File: src/rtl/mdl_stopreq_seq_pkg.sv
// rtl/mdl_stopreq_seq_pkg.sv - shared state enum and rotator slot constants for the stop-request sequencer
package mdl_stopreq_seq_pkg;

    typedef enum logic [1:0] {
        IDLE   = 2'd0,
        RUN    = 2'd1,
        STOPRQ = 2'd2,
        RESYNC = 2'd3
    } seq_state_t;

    localparam int ROT8_W           = 8;
    localparam int ROT20_W          = 20;
    localparam int ROT8_SAMPLE_SLOT = 5;
    localparam int ROT8_LAP_SLOT    = 7;
    localparam int ROT20_LAST_SLOT  = 19;

endpackage

File: src/rtl/mdl_stopreq_seq_if.sv
// rtl/mdl_stopreq_seq_if.sv - link between the stop-request sequencer (master) and the supervisor (slave)
interface mdl_stopreq_seq_if;
    import mdl_stopreq_seq_pkg::*;

    logic                 o_CLK2M_STOPRQ0_n;
    logic                 o_CLK2M_STOPRQ1_n;
    logic                 i_CLK2M_STOP_n;
    logic                 i_SYS_RUN_FLAG;
    logic                 i_CLK2M_PCEN_n;
    logic [ROT8_W-1:0]    i_ROT8;
    logic [ROT20_W-1:0]   i_ROT20_n;

    modport master (
        output o_CLK2M_STOPRQ0_n, o_CLK2M_STOPRQ1_n,
        input  i_CLK2M_STOP_n, i_SYS_RUN_FLAG, i_CLK2M_PCEN_n, i_ROT8, i_ROT20_n
    );

    modport slave (
        input  o_CLK2M_STOPRQ0_n, o_CLK2M_STOPRQ1_n,
        output i_CLK2M_STOP_n, i_SYS_RUN_FLAG, i_CLK2M_PCEN_n, i_ROT8, i_ROT20_n
    );

endinterface

File: src/rtl/mdl_stopreq_seq_frame_cntr.sv
// rtl/mdl_stopreq_seq_frame_cntr.sv - loadable frame down-counter; a loaded 0 counts 2^W wraps
module submdl_frame_cntr #(
    parameter int W = 8
) (
    input  logic         i_MCLK,
    input  logic         i_MRST_n,
    input  logic         i_load,
    input  logic [W-1:0] i_load_val,
    input  logic         i_dec,
    output logic         o_last
);

    logic [W-1:0] cnt_q;

    // Decrementing a stored 0 rolls to all-ones, which gives the 0-means-2^W rule for free.
    always_ff @(posedge i_MCLK or negedge i_MRST_n) begin
        if (!i_MRST_n) begin
            cnt_q <= '0;
        end else if (i_load) begin
            cnt_q <= i_load_val;
        end else if (i_dec) begin
            cnt_q <= cnt_q - W'(1);
        end
    end

    assign o_last = (cnt_q == W'(1));

endmodule

File: src/rtl/mdl_stopreq_seq.sv
// rtl/mdl_stopreq_seq.sv - frame-counted CLK2M stop requester; STOPREQ_WATCHDOG_EN adds the STOPRQ lap watchdog
module mdl_stopreq_seq
    import mdl_stopreq_seq_pkg::*;
#(
    parameter int FRAME_W      = 8,
    parameter int TIMEOUT_LAPS = 16
) (
    input  logic                  i_MCLK,
    input  logic                  i_MRST_n,
    input  logic                  i_CLK4M_PCEN_n,
    mdl_stopreq_seq_if.master     sup,
    input  logic                  i_START,
    input  logic [FRAME_W-1:0]    i_FRAMES,
    input  logic                  i_ABORT,
    output logic                  o_BUSY,
    output logic                  o_DONE,
    output logic                  o_TIMEOUT
);

    seq_state_t state_q;
    logic       rq0_n_q, rq1_n_q, busy_q, done_q, seen_low_q;
    logic       en, wrap, accept, dec, last, final_wrap;
    logic       unused_ok;

    assign en         = !i_CLK4M_PCEN_n;
    assign wrap       = en && !sup.i_CLK2M_PCEN_n && !sup.i_ROT20_n[ROT20_LAST_SLOT];
    assign accept     = en && (state_q == IDLE) && i_START && sup.i_SYS_RUN_FLAG;
    assign dec        = wrap && (state_q == RUN);
    assign final_wrap = dec && last;
    assign unused_ok  = ^{sup.i_ROT8, sup.i_ROT20_n};

    submdl_frame_cntr #(.W(FRAME_W)) u_frame_cntr (
        .i_MCLK     (i_MCLK),
        .i_MRST_n   (i_MRST_n),
        .i_load     (accept),
        .i_load_val (i_FRAMES),
        .i_dec      (dec),
        .o_last     (last)
    );

`ifdef STOPREQ_WATCHDOG_EN
    localparam int LAP_W = $clog2(TIMEOUT_LAPS + 1);
    logic [LAP_W-1:0] lap_q;
    logic             timeout_q;
`endif

    always_ff @(posedge i_MCLK or negedge i_MRST_n) begin
        if (!i_MRST_n) begin
            state_q    <= IDLE;
            rq0_n_q    <= 1'b1;
            rq1_n_q    <= 1'b1;
            busy_q     <= 1'b0;
            done_q     <= 1'b0;
            seen_low_q <= 1'b0;
`ifdef STOPREQ_WATCHDOG_EN
            lap_q      <= '0;
            timeout_q  <= 1'b0;
`endif
        end else if (en) begin
            done_q <= 1'b0;
`ifdef STOPREQ_WATCHDOG_EN
            if (state_q != STOPRQ) lap_q <= '0;
`endif
            case (state_q)
                IDLE: begin
                    if (i_START && sup.i_SYS_RUN_FLAG) begin
                        state_q <= RUN;
                        busy_q  <= 1'b1;
`ifdef STOPREQ_WATCHDOG_EN
                        timeout_q <= 1'b0;
`endif
                    end
                end
                RUN: begin
                    // Abort outranks a coincident final wrap so the abort line is the one raised.
                    if (i_ABORT) begin
                        rq1_n_q <= 1'b0;
                        state_q <= STOPRQ;
                    end else if (final_wrap) begin
                        rq0_n_q <= 1'b0;
                        state_q <= STOPRQ;
                    end
                end
                STOPRQ: begin
                    if (!sup.i_CLK2M_STOP_n) begin
                        rq0_n_q    <= 1'b1;
                        rq1_n_q    <= 1'b1;
                        seen_low_q <= 1'b0;
                        state_q    <= RESYNC;
                    end else begin
                        if (i_ABORT) rq1_n_q <= 1'b0;
`ifdef STOPREQ_WATCHDOG_EN
                        if (sup.i_ROT8[ROT8_LAP_SLOT]) begin
                            if (lap_q == LAP_W'(TIMEOUT_LAPS - 1)) begin
                                timeout_q  <= 1'b1;
                                rq0_n_q    <= 1'b1;
                                rq1_n_q    <= 1'b1;
                                seen_low_q <= 1'b0;
                                state_q    <= RESYNC;
                            end else begin
                                lap_q <= lap_q + LAP_W'(1);
                            end
                        end
`endif
                    end
                end
                RESYNC: begin
                    if (!sup.i_SYS_RUN_FLAG) begin
                        seen_low_q <= 1'b1;
                    end else if (seen_low_q) begin
                        done_q  <= 1'b1;
                        busy_q  <= 1'b0;
                        state_q <= IDLE;
                    end
                end
                default: state_q <= IDLE;
            endcase
        end
    end

    assign sup.o_CLK2M_STOPRQ0_n = rq0_n_q;
    assign sup.o_CLK2M_STOPRQ1_n = rq1_n_q;
    assign o_BUSY                = busy_q;
    assign o_DONE                = done_q;
`ifdef STOPREQ_WATCHDOG_EN
    assign o_TIMEOUT             = timeout_q;
`else
    assign o_TIMEOUT             = 1'b0;
`endif

endmodule

File: src/flat_wrapper.sv
// flat-port wrapper written by rule: the top's interface ports become plain ports
module mdl_stopreq_seq_flat import mdl_stopreq_seq_pkg::*;
#(
    parameter int FRAME_W      = 8,
    parameter int TIMEOUT_LAPS = 16
)
  (i_MCLK, i_MRST_n, i_CLK4M_PCEN_n, i_START, i_FRAMES, i_ABORT, o_BUSY, o_DONE, o_TIMEOUT, sup_o_CLK2M_STOPRQ0_n, sup_o_CLK2M_STOPRQ1_n, sup_i_CLK2M_STOP_n, sup_i_SYS_RUN_FLAG, sup_i_CLK2M_PCEN_n, sup_i_ROT8, sup_i_ROT20_n);
  mdl_stopreq_seq_if sup_i ();
  input  logic i_MCLK;
  input  logic i_MRST_n;
  input  logic i_CLK4M_PCEN_n;
  input  logic i_START;
  input  logic [FRAME_W-1:0] i_FRAMES;
  input  logic i_ABORT;
  output logic o_BUSY;
  output logic o_DONE;
  output logic o_TIMEOUT;
  output wire logic [$bits(sup_i.o_CLK2M_STOPRQ0_n)-1:0] sup_o_CLK2M_STOPRQ0_n;
  output wire logic [$bits(sup_i.o_CLK2M_STOPRQ1_n)-1:0] sup_o_CLK2M_STOPRQ1_n;
  input wire logic [$bits(sup_i.i_CLK2M_STOP_n)-1:0] sup_i_CLK2M_STOP_n;
  input wire logic [$bits(sup_i.i_SYS_RUN_FLAG)-1:0] sup_i_SYS_RUN_FLAG;
  input wire logic [$bits(sup_i.i_CLK2M_PCEN_n)-1:0] sup_i_CLK2M_PCEN_n;
  input wire logic [$bits(sup_i.i_ROT8)-1:0] sup_i_ROT8;
  input wire logic [$bits(sup_i.i_ROT20_n)-1:0] sup_i_ROT20_n;
  assign sup_o_CLK2M_STOPRQ0_n = sup_i.o_CLK2M_STOPRQ0_n;
  assign sup_o_CLK2M_STOPRQ1_n = sup_i.o_CLK2M_STOPRQ1_n;
  assign sup_i.i_CLK2M_STOP_n = sup_i_CLK2M_STOP_n;
  assign sup_i.i_SYS_RUN_FLAG = sup_i_SYS_RUN_FLAG;
  assign sup_i.i_CLK2M_PCEN_n = sup_i_CLK2M_PCEN_n;
  assign sup_i.i_ROT8 = sup_i_ROT8;
  assign sup_i.i_ROT20_n = sup_i_ROT20_n;
  mdl_stopreq_seq #(.FRAME_W(FRAME_W), .TIMEOUT_LAPS(TIMEOUT_LAPS)) u_core (.i_MCLK(i_MCLK), .i_MRST_n(i_MRST_n), .i_CLK4M_PCEN_n(i_CLK4M_PCEN_n), .sup(sup_i), .i_START(i_START), .i_FRAMES(i_FRAMES), .i_ABORT(i_ABORT), .o_BUSY(o_BUSY), .o_DONE(o_DONE), .o_TIMEOUT(o_TIMEOUT));
endmodule
File: config.mk
export PLATFORM = ihp-sg13g2
export DESIGN_NAME = mdl_stopreq_seq_flat
export DESIGN_NICKNAME = d
export VERILOG_FILES = /design/src/rtl/mdl_stopreq_seq_pkg.sv /design/src/rtl/mdl_stopreq_seq_if.sv /design/src/rtl/mdl_stopreq_seq_frame_cntr.sv /design/src/rtl/mdl_stopreq_seq.sv /design/src/flat_wrapper.sv
export SDC_FILE = /design/constraint.sdc
export NUM_CORES = 1
export LEC_CHECK = 0
export BUFFER_PORTS_ARGS = -buffer_cell sg13g2_buf_2
export CORE_MARGIN = 22
export CORE_UTILIZATION = 40
export CTS_CLUSTER_DIAMETER = 40
export DETAILED_ROUTE_END_ITERATION = 10
export PLACE_DENSITY = 0.69
export RECOVER_POWER = 100
export SETUP_SLACK_MARGIN = 0.15
export SYNTH_ARGS = -nofsm -noshare
export SYNTH_HDL_FRONTEND = slang
export SYNTH_SLANG_ARGS = --single-unit
File: constraint.sdc
create_clock -name i_MCLK -period 2.7 [get_ports i_MCLK]
set_input_delay 0.135 -clock i_MCLK [delete_from_list [all_inputs] [get_ports i_MCLK]]
set_output_delay 0.135 -clock i_MCLK [all_outputs]
set_load 0.02 [all_outputs]
==> results by group, run 1 <==
Synthesis
  – Post-Syn Area: 1690 µm²
  – Area contributors post-synth: dfrbpq_1 (44%), nand2_1 (5.6%), o21ai_1 (5.4%)
  – Mean Syn Cell Area: 16.1 µm²
  – Yosys reg bits: 15
  – Yosys cell types: 33
  – Synth top area share: 43.5%
  – Synth Instances: 105
  – Synth Net Count: 149
  – Sequential share of the synthesized area: 43.5%
  – Synth area leader: dfrbpq_1
  – Ys Warns: 1

Final layout
  – Fin area: 1840 µm²
  – Final antenna diode count: 0
  – Fillers: 275
  – Nets: 178
  – Layout cell share with drive strength beyond 1: 21.1%
  – Register area: 735 µm²
  – Multi-input logic area: 771 µm²
  – Syn-to-layout area delta: 9.02%

Global route
  – Initial antenna violation count: 0
  – Largest net degree at the start of global routing: 9
  – Grt total ovfl: 0
  – Aggregate global-route resource usage: 3.93%
  – Vias in the first global route: 831
  – First-pass GRT wire length: 5.13 mm

Placed design
  – Place WS: 1.62 ns
  – PortBufs: 20
  – DP Area: 1820 µm²
  – Routability Congestion: 0.491
  – Detailed Place HPWL: 2.51 mm

Setup path
  – CP arrival: 1.30 ns
  – Crit-path max FO: 8
  – Delay-heaviest family, CP: simple AND/OR/NAND/NOR gates
  – Crit path max-delay cell type: nor4_1
  – Critical Path Sink: u_core.u_frame_cntr.cnt_q[5]
  – CP required: 2.75 ns
  – Crit path largest cell delay: 0.49 ns
  – R2R setup slack: 1.45 ns
  – Stages on the worst setup path: 4
  – Crit path kind: flip-flop to flip-flop
  – RR Startpoint: u_core.state_q[0]
  – Crit path buffers/inverters: 1
  – Crit-path cells: nor4_1 -> buf_1 -> nand2_1 -> o21ai_1
  – Crit path launch: u_core.state_q[0]
  – Reg2Reg Depth: 4
  – R2r endpoint: u_core.u_frame_cntr.cnt_q[5]
  – Critical path endpoint category: flip-flop
  – Startpoint types: flip-flop

Timing
  – Slew @ Worst Pin: 0.554 ns
  – Unrepaired setup endpoints after global routing: false
  – Final Hold Vio Count: 0
  – Clk_skew: 0.00549 ns
  – Fin worst setup slack: 1.45 ns
  – FMAX: 799 MHz
  – Slew HR: 77.9%
  – Final period utilization: 46.3%
  – Fin crit period: 1.25 ns
  – Max-fanout violation count: 0
  – Slew Limit Fails: 0
  – Final setup fails: 0
  – Fin Setup TNS: 0 ns

Routing
  – WL Metal4: 51 µm
  – DR pass1 iterations: 4
  – DR WL Metal3: 1.17 mm
  – DR DRC count: 0
  – Via count: 779
  – Vias per cell: 5.86
  – Routed Antenna Nets: 0
  – WL final: 3.12 mm
  – Routed len/inst: 23.4 µm
  – DR top layer: Metal4
  – Starting DRC count in detailed routing: 48
  – Length of routed wiring on Metal2: 1.90 mm

CTS
  – CTS resizes: 0
  – Clock root buffer: buf_2
  – CTS tree: done
  – Hold-fix buffers, CTS: 0
  – Clock Pin Slew Worst Setup and Hold Paths: 0.05 ns
  – Latest clock arrival within the worst-skew pair: 0.18 ns
  – Num Clock Sinks: 15
  – Bufs on Longest Clock Path: 2
  – Htree depth: 2
  – Post-CTS Setup Bufs: 0
  – Number of buffers created by CTS: 5

Die
  – # IOs: 49
  – Starting Density: 40.6%
  – Row count: 17
  – Die ar.: 11,900 µm²
  – Core area: 4160 µm²
  – Die Wd: 109 µm
  – Die Ht: 109 µm
  – # Taps: 0

Min path
  – HP Start: i_ABORT
  – Hold Path Class: input pin to flip-flop

Run
  – Max Cap Viol: 0

Power and ir drop
  – Pwr Density: 413 nW/µm²
  – Peak VDD IR: 4140 µV
  – LEAKAGE: 149 nW

Status
  – Outcome: complete, no violations
-- report_power, final --
part           total (mW)  switching (mW)  internal [mW]
Combinational       0.198           0.111         0.0870
Sequential          0.473          0.0527          0.421
Clock              0.0901          0.0523         0.0377
Total               0.761           0.216          0.545
-- stage by stage --
| stage | cells | util (%) | total power, mW | hold WS, ns |
|---|---|---|---|---|
| 4_1_cts | 133 | 45.0 | 0.774 | 0.0949 |
| 5_1_grt | 133 | 44.2 | 0.809 | 0.0863 |
| 6_report | 133 | 44.2 | 0.761 | 0.101 |
| 3_5_place_dp | 127 | 43.7 | 0.684 | 0.283 |
| 3_3_place_gp | 127 | 43.7 | 0.671 | 0.284 |
| 2_1_floorplan | 105 | - | 0.650 | 0.216 |
-- synth_stat cells, drive strengths merged --
cell type,n
or3,2
nor2,8
a21o,3
nor3,5
nor4,6
xnor2,4
or2,2
inv,10
a22oi,2
a221oi,3
nor2b,2
or4,1
o21ai,10
tielo,1
nand2,13
and3,1
nand3b,1
and4,1
and2,1
nand4,1
a21oi,6
nand2b,2
buf,5
dfrbpq,15
-- cells by family after synthesis --
family / synth area share [%]
AO/OA/AOI/OAI: 14.7
XOR/XNOR: 3.44
flip-flops: 43.5
AND/OR/NAND/NOR: 28.8
buffers and inverters: 9.13
other: 0.430
-- cell type report --
| type | instances | share of cell area [%] |
|---|---|---|
| Timing Repair Buffer | 27 | 12.1 |
| Inverter | 10 | 2.96 |
| Clock inverter | 1 | 0.296 |
| Sequential cell | 15 | 39.9 |
| Tie cell | 1 | 0.394 |
| Clock buffer | 5 | 2.46 |
| Multi-Input combinational cell | 74 | 41.9 |
-- worst reg2reg max path: cells and delay by family (launching register included) --
kind	cells	stage delay [ns]
AOI/OAI and AO/OA	1	0.05
DFF	1	0.23
buffers and inverters	1	0.26
and+or+nand+nor	2	0.58
-- worst min path at each step --
stage / end / cells past startpoint / slack [ns]
CTS: u_core.sup.o_CLK2M_STOPRQ0_n / 2 / 0.09
floorplan: u_core.sup.o_CLK2M_STOPRQ0_n / 1 / 0.22
global route: u_core.sup.o_CLK2M_STOPRQ0_n / 2 / 0.09
detailed placement: u_core.o_DONE / 2 / 0.28
global placement: u_core.sup.o_CLK2M_STOPRQ0_n / 2 / 0.28
finish: u_core.sup.o_CLK2M_STOPRQ0_n / 2 / 0.10
-- metal layers --
layer | track usage (%) | vias to the layer above
Metal1 | - | 432
Metal2 | 11.4 | 329
Metal3 | 5.21 | 18
Metal4 | 0 | 0
Metal5 | 0 | -
-- state kept, by name, indices dropped and copies added (netlist names) --
signal / flops
u_core.u_frame_cntr.cnt_q: 8
u_core.state_q: 2
u_core.sup.o_CLK2M_STOPRQ1_n: 1
u_core.sup.o_CLK2M_STOPRQ0_n: 1
u_core.o_BUSY: 1
u_core.seen_low_q: 1
u_core.o_DONE: 1
-- layout by cell type (no fill, tap or decap) --
cell,instances
and3_1,1
inv_1,11
nor4_2,2
nand2b_2,1
a22oi_1,2
nand4_1,1
xnor2_1,4
buf_1,12
nor4_1,4
nand3b_1,1
dfrbpq_1,15
nand2_1,13
tielo,1
or3_1,1
a21oi_1,6
or2_1,1
nor3_2,2
buf_2,20
nor2_1,8
or3_2,1
and2_1,1
or4_2,1
nor2b_1,2
a221oi_1,3
nand2b_1,1
or2_2,1
a21o_1,3
o21ai_1,10
nor3_1,3
and4_1,1
(Power assumes the default switching activity.)
==> run 2: changes to the inputs <==
- PLACE_DENSITY: 0.69 -> 0.72
- clock period: 2.7 -> 1.1 ns (I/O delays scaled with it)
==> run 2 against run 1 <==
  * Core utilization rose by 3.6 points
  * Worst setup slack lost 1.3 ns
  * Flip-flop and latch count is the same
  * Critical path type unchanged
  * Clock power grew 140%
  * Via count is 14% higher
  * Critical path depth increased by 2
  * Design area grew 8.1%
  * Cell count is 11% higher
==> results by group, run 2 (same netlist as run 1, synthesis figures left out) <==
Final layout
  – Fin area: 1990 µm²
  – Nets: 193
  – Largest register by flop count: u_core.u_frame_cntr.cnt_q
  – Layout cell share with drive strength beyond 1: 26.4%
  – Most common cell after layout, fill and taps aside: buf_1
  – Final antenna diode count: 0
  – Syn-to-layout area delta: 17.8%
  – Largest regs: u_core.u_frame_cntr.cnt_q: 8 flops, u_core.state_q: 2 flops
  – Fillers: 257
  – Commonest non-fill, non-tap cells in the layout: buf_1 (24), buf_2 (23), nand2_1 (13)
  – Max reg flops: 8

Routing
  – Routed len/inst: 22.5 µm
  – Starting DRC count in detailed routing: 67
  – Via count: 890
  – WL final: 3.33 mm
  – DR DRC count: 0
  – Vias per cell: 6.01
  – DR pass1 iterations: 4
  – Routed Antenna Nets: 0

Die
  – Core area: 4160 µm²
  – # IOs: 49
  – Die Ht: 109 µm
  – Starting Density: 40.6%
  – Die ar.: 11,900 µm²
  – # Taps: 0
  – Die Wd: 109 µm
  – Row count: 17

Setup path
  – CP arrival: 1.03 ns
  – R2R setup slack: 0.13 ns
  – Crit path largest cell delay: 0.20 ns
  – Reg2Reg Depth: 6
  – Crit-path cells: buf_2 -> buf_1 -> nor2b_2 -> nand2_1 -> o21ai_1 -> o21ai_1
  – Crit path max-delay cell type: dfrbpq_2
  – CP dominant cell by count: o21ai_1
  – CP required: 1.16 ns
  – Critical path endpoint category: flip-flop
  – Startpoint types: flip-flop
  – Crit path kind: flip-flop to flip-flop
  – Crit-path max FO: 8

Timing
  – Final period utilization: 87.9%
  – Slew Limit Fails: 0
  – Slew HR: 90.4%
  – Final Hold Vio Count: 0
  – Unrepaired setup endpoints after global routing: true
  – Clk_skew: 0.00937 ns
  – Fin crit period: 0.967 ns
  – Max-fanout violation count: 0
  – Slew @ Worst Pin: 0.242 ns
  – Final setup fails: 0
  – FMAX: 1030 MHz
  – Fin Setup TNS: 0 ns

CTS
  – Hold-fix buffers, CTS: 0
  – Clock Pin Slew Worst Setup and Hold Paths: 0.05 ns
  – Bufs on Longest Clock Path: 2
  – Number of buffers created by CTS: 5
  – Latest clock arrival within the worst-skew pair: 0.19 ns
  – CTS tree: done
  – Htree depth: 2
  – Num Clock Sinks: 15
  – Clock root buffer: buf_2

Placed design
  – PortBufs: 20
  – DP Area: 1830 µm²
  – Detailed Place HPWL: 2.54 mm
  – Routability Congestion: 0.493

Global route
  – Initial antenna violation count: 0
  – Largest net degree at the start of global routing: 9
  – Vias in the first global route: 826
  – First-pass GRT wire length: 4.98 mm
  – Aggregate global-route resource usage: 3.95%
  – Grt total ovfl: 0

Run
  – Max Cap Viol: 0

Power and ir drop
  – Peak VDD IR: 9260 µV
  – LEAKAGE: 144 nW
  – Pwr Density: 986 nW/µm²

Status
  – Outcome: complete, no violations

Min path
  – Hold Path Class: input pin to flip-flop
  – Hold Path Cell Cnt: 3
[run 2: final cells by class]
| class | instances | area, µm² | area share (%) |
|---|---|---|---|
| clock inverter | 1 | 5.44 | 0.273 |
| multi-input combinational | 74 | 798 | 40.1 |
| clock buffer | 5 | 45.4 | 2.28 |
| sequential | 15 | 742 | 37.3 |
| inverter | 10 | 54.4 | 2.73 |
| timing repair buffer | 42 | 337 | 17.0 |
| tie | 1 | 7.26 | 0.365 |
[run 2: critical path, delay by kind of cell (launching register included)]
kind            cells  cell delay, ns
compound gates      2            0.17
buf+inv             2            0.23
flops               1            0.20
simple gates        2            0.24
[run 2: where the power goes]
part / total, mW / switching (mW) / internal (mW)
Sequential: 1.17 / 0.126 / 1.05
Clock: 0.218 / 0.126 / 0.0925
Combinational: 0.573 / 0.312 / 0.261
Total: 1.96 / 0.564 / 1.40
[run 2: path summary, 6_finish.rpt]
path,from,end
min in group asynchronous,i_MRST_n,u_core.u_frame_cntr.cnt_q[4]
max in group asynchronous,i_MRST_n,u_core.sup.o_CLK2M_STOPRQ0_n
setup reg to reg,u_core.state_q[1],u_core.sup.o_CLK2M_STOPRQ0_n
setup / recovery,u_core.state_q[1],u_core.sup.o_CLK2M_STOPRQ0_n
hold / removal,i_FRAMES[3],u_core.u_frame_cntr.cnt_q[3]
hold reg to reg,u_core.seen_low_q,u_core.seen_low_q
[run 2: timing repair]
action,in CTS,in global routing
gates resized for setup,1,9
pin swaps,3,8
setup buffers,4,10
endpoints found under the setup margin,9,11
cloned,0,0
[run 2: stage by stage]
step	hold WS, ns	util (%)	std cells	power (mW)	setup WS [ns]
floorplan	0.136	-	105	1.60	0.203
global placement	0.217	44.0	128	1.65	0.110
detailed placement	0.219	44.0	128	1.68	0.0898
CTS	0.0177	46.0	138	1.91	0.130
global route	0.0114	47.8	148	2.07	0.0426
finish	0.0230	47.8	148	1.96	0.133
[run 2: metal layers]
metal | global-route usage, % | up-vias | wire length [µm]
Metal1 | - | 459 | -
Metal5 | 0 | - | 0
Metal2 | 11.2 | 384 | 1800
Metal4 | 0 | 0 | 234
Metal3 | 5.38 | 47 | 1290
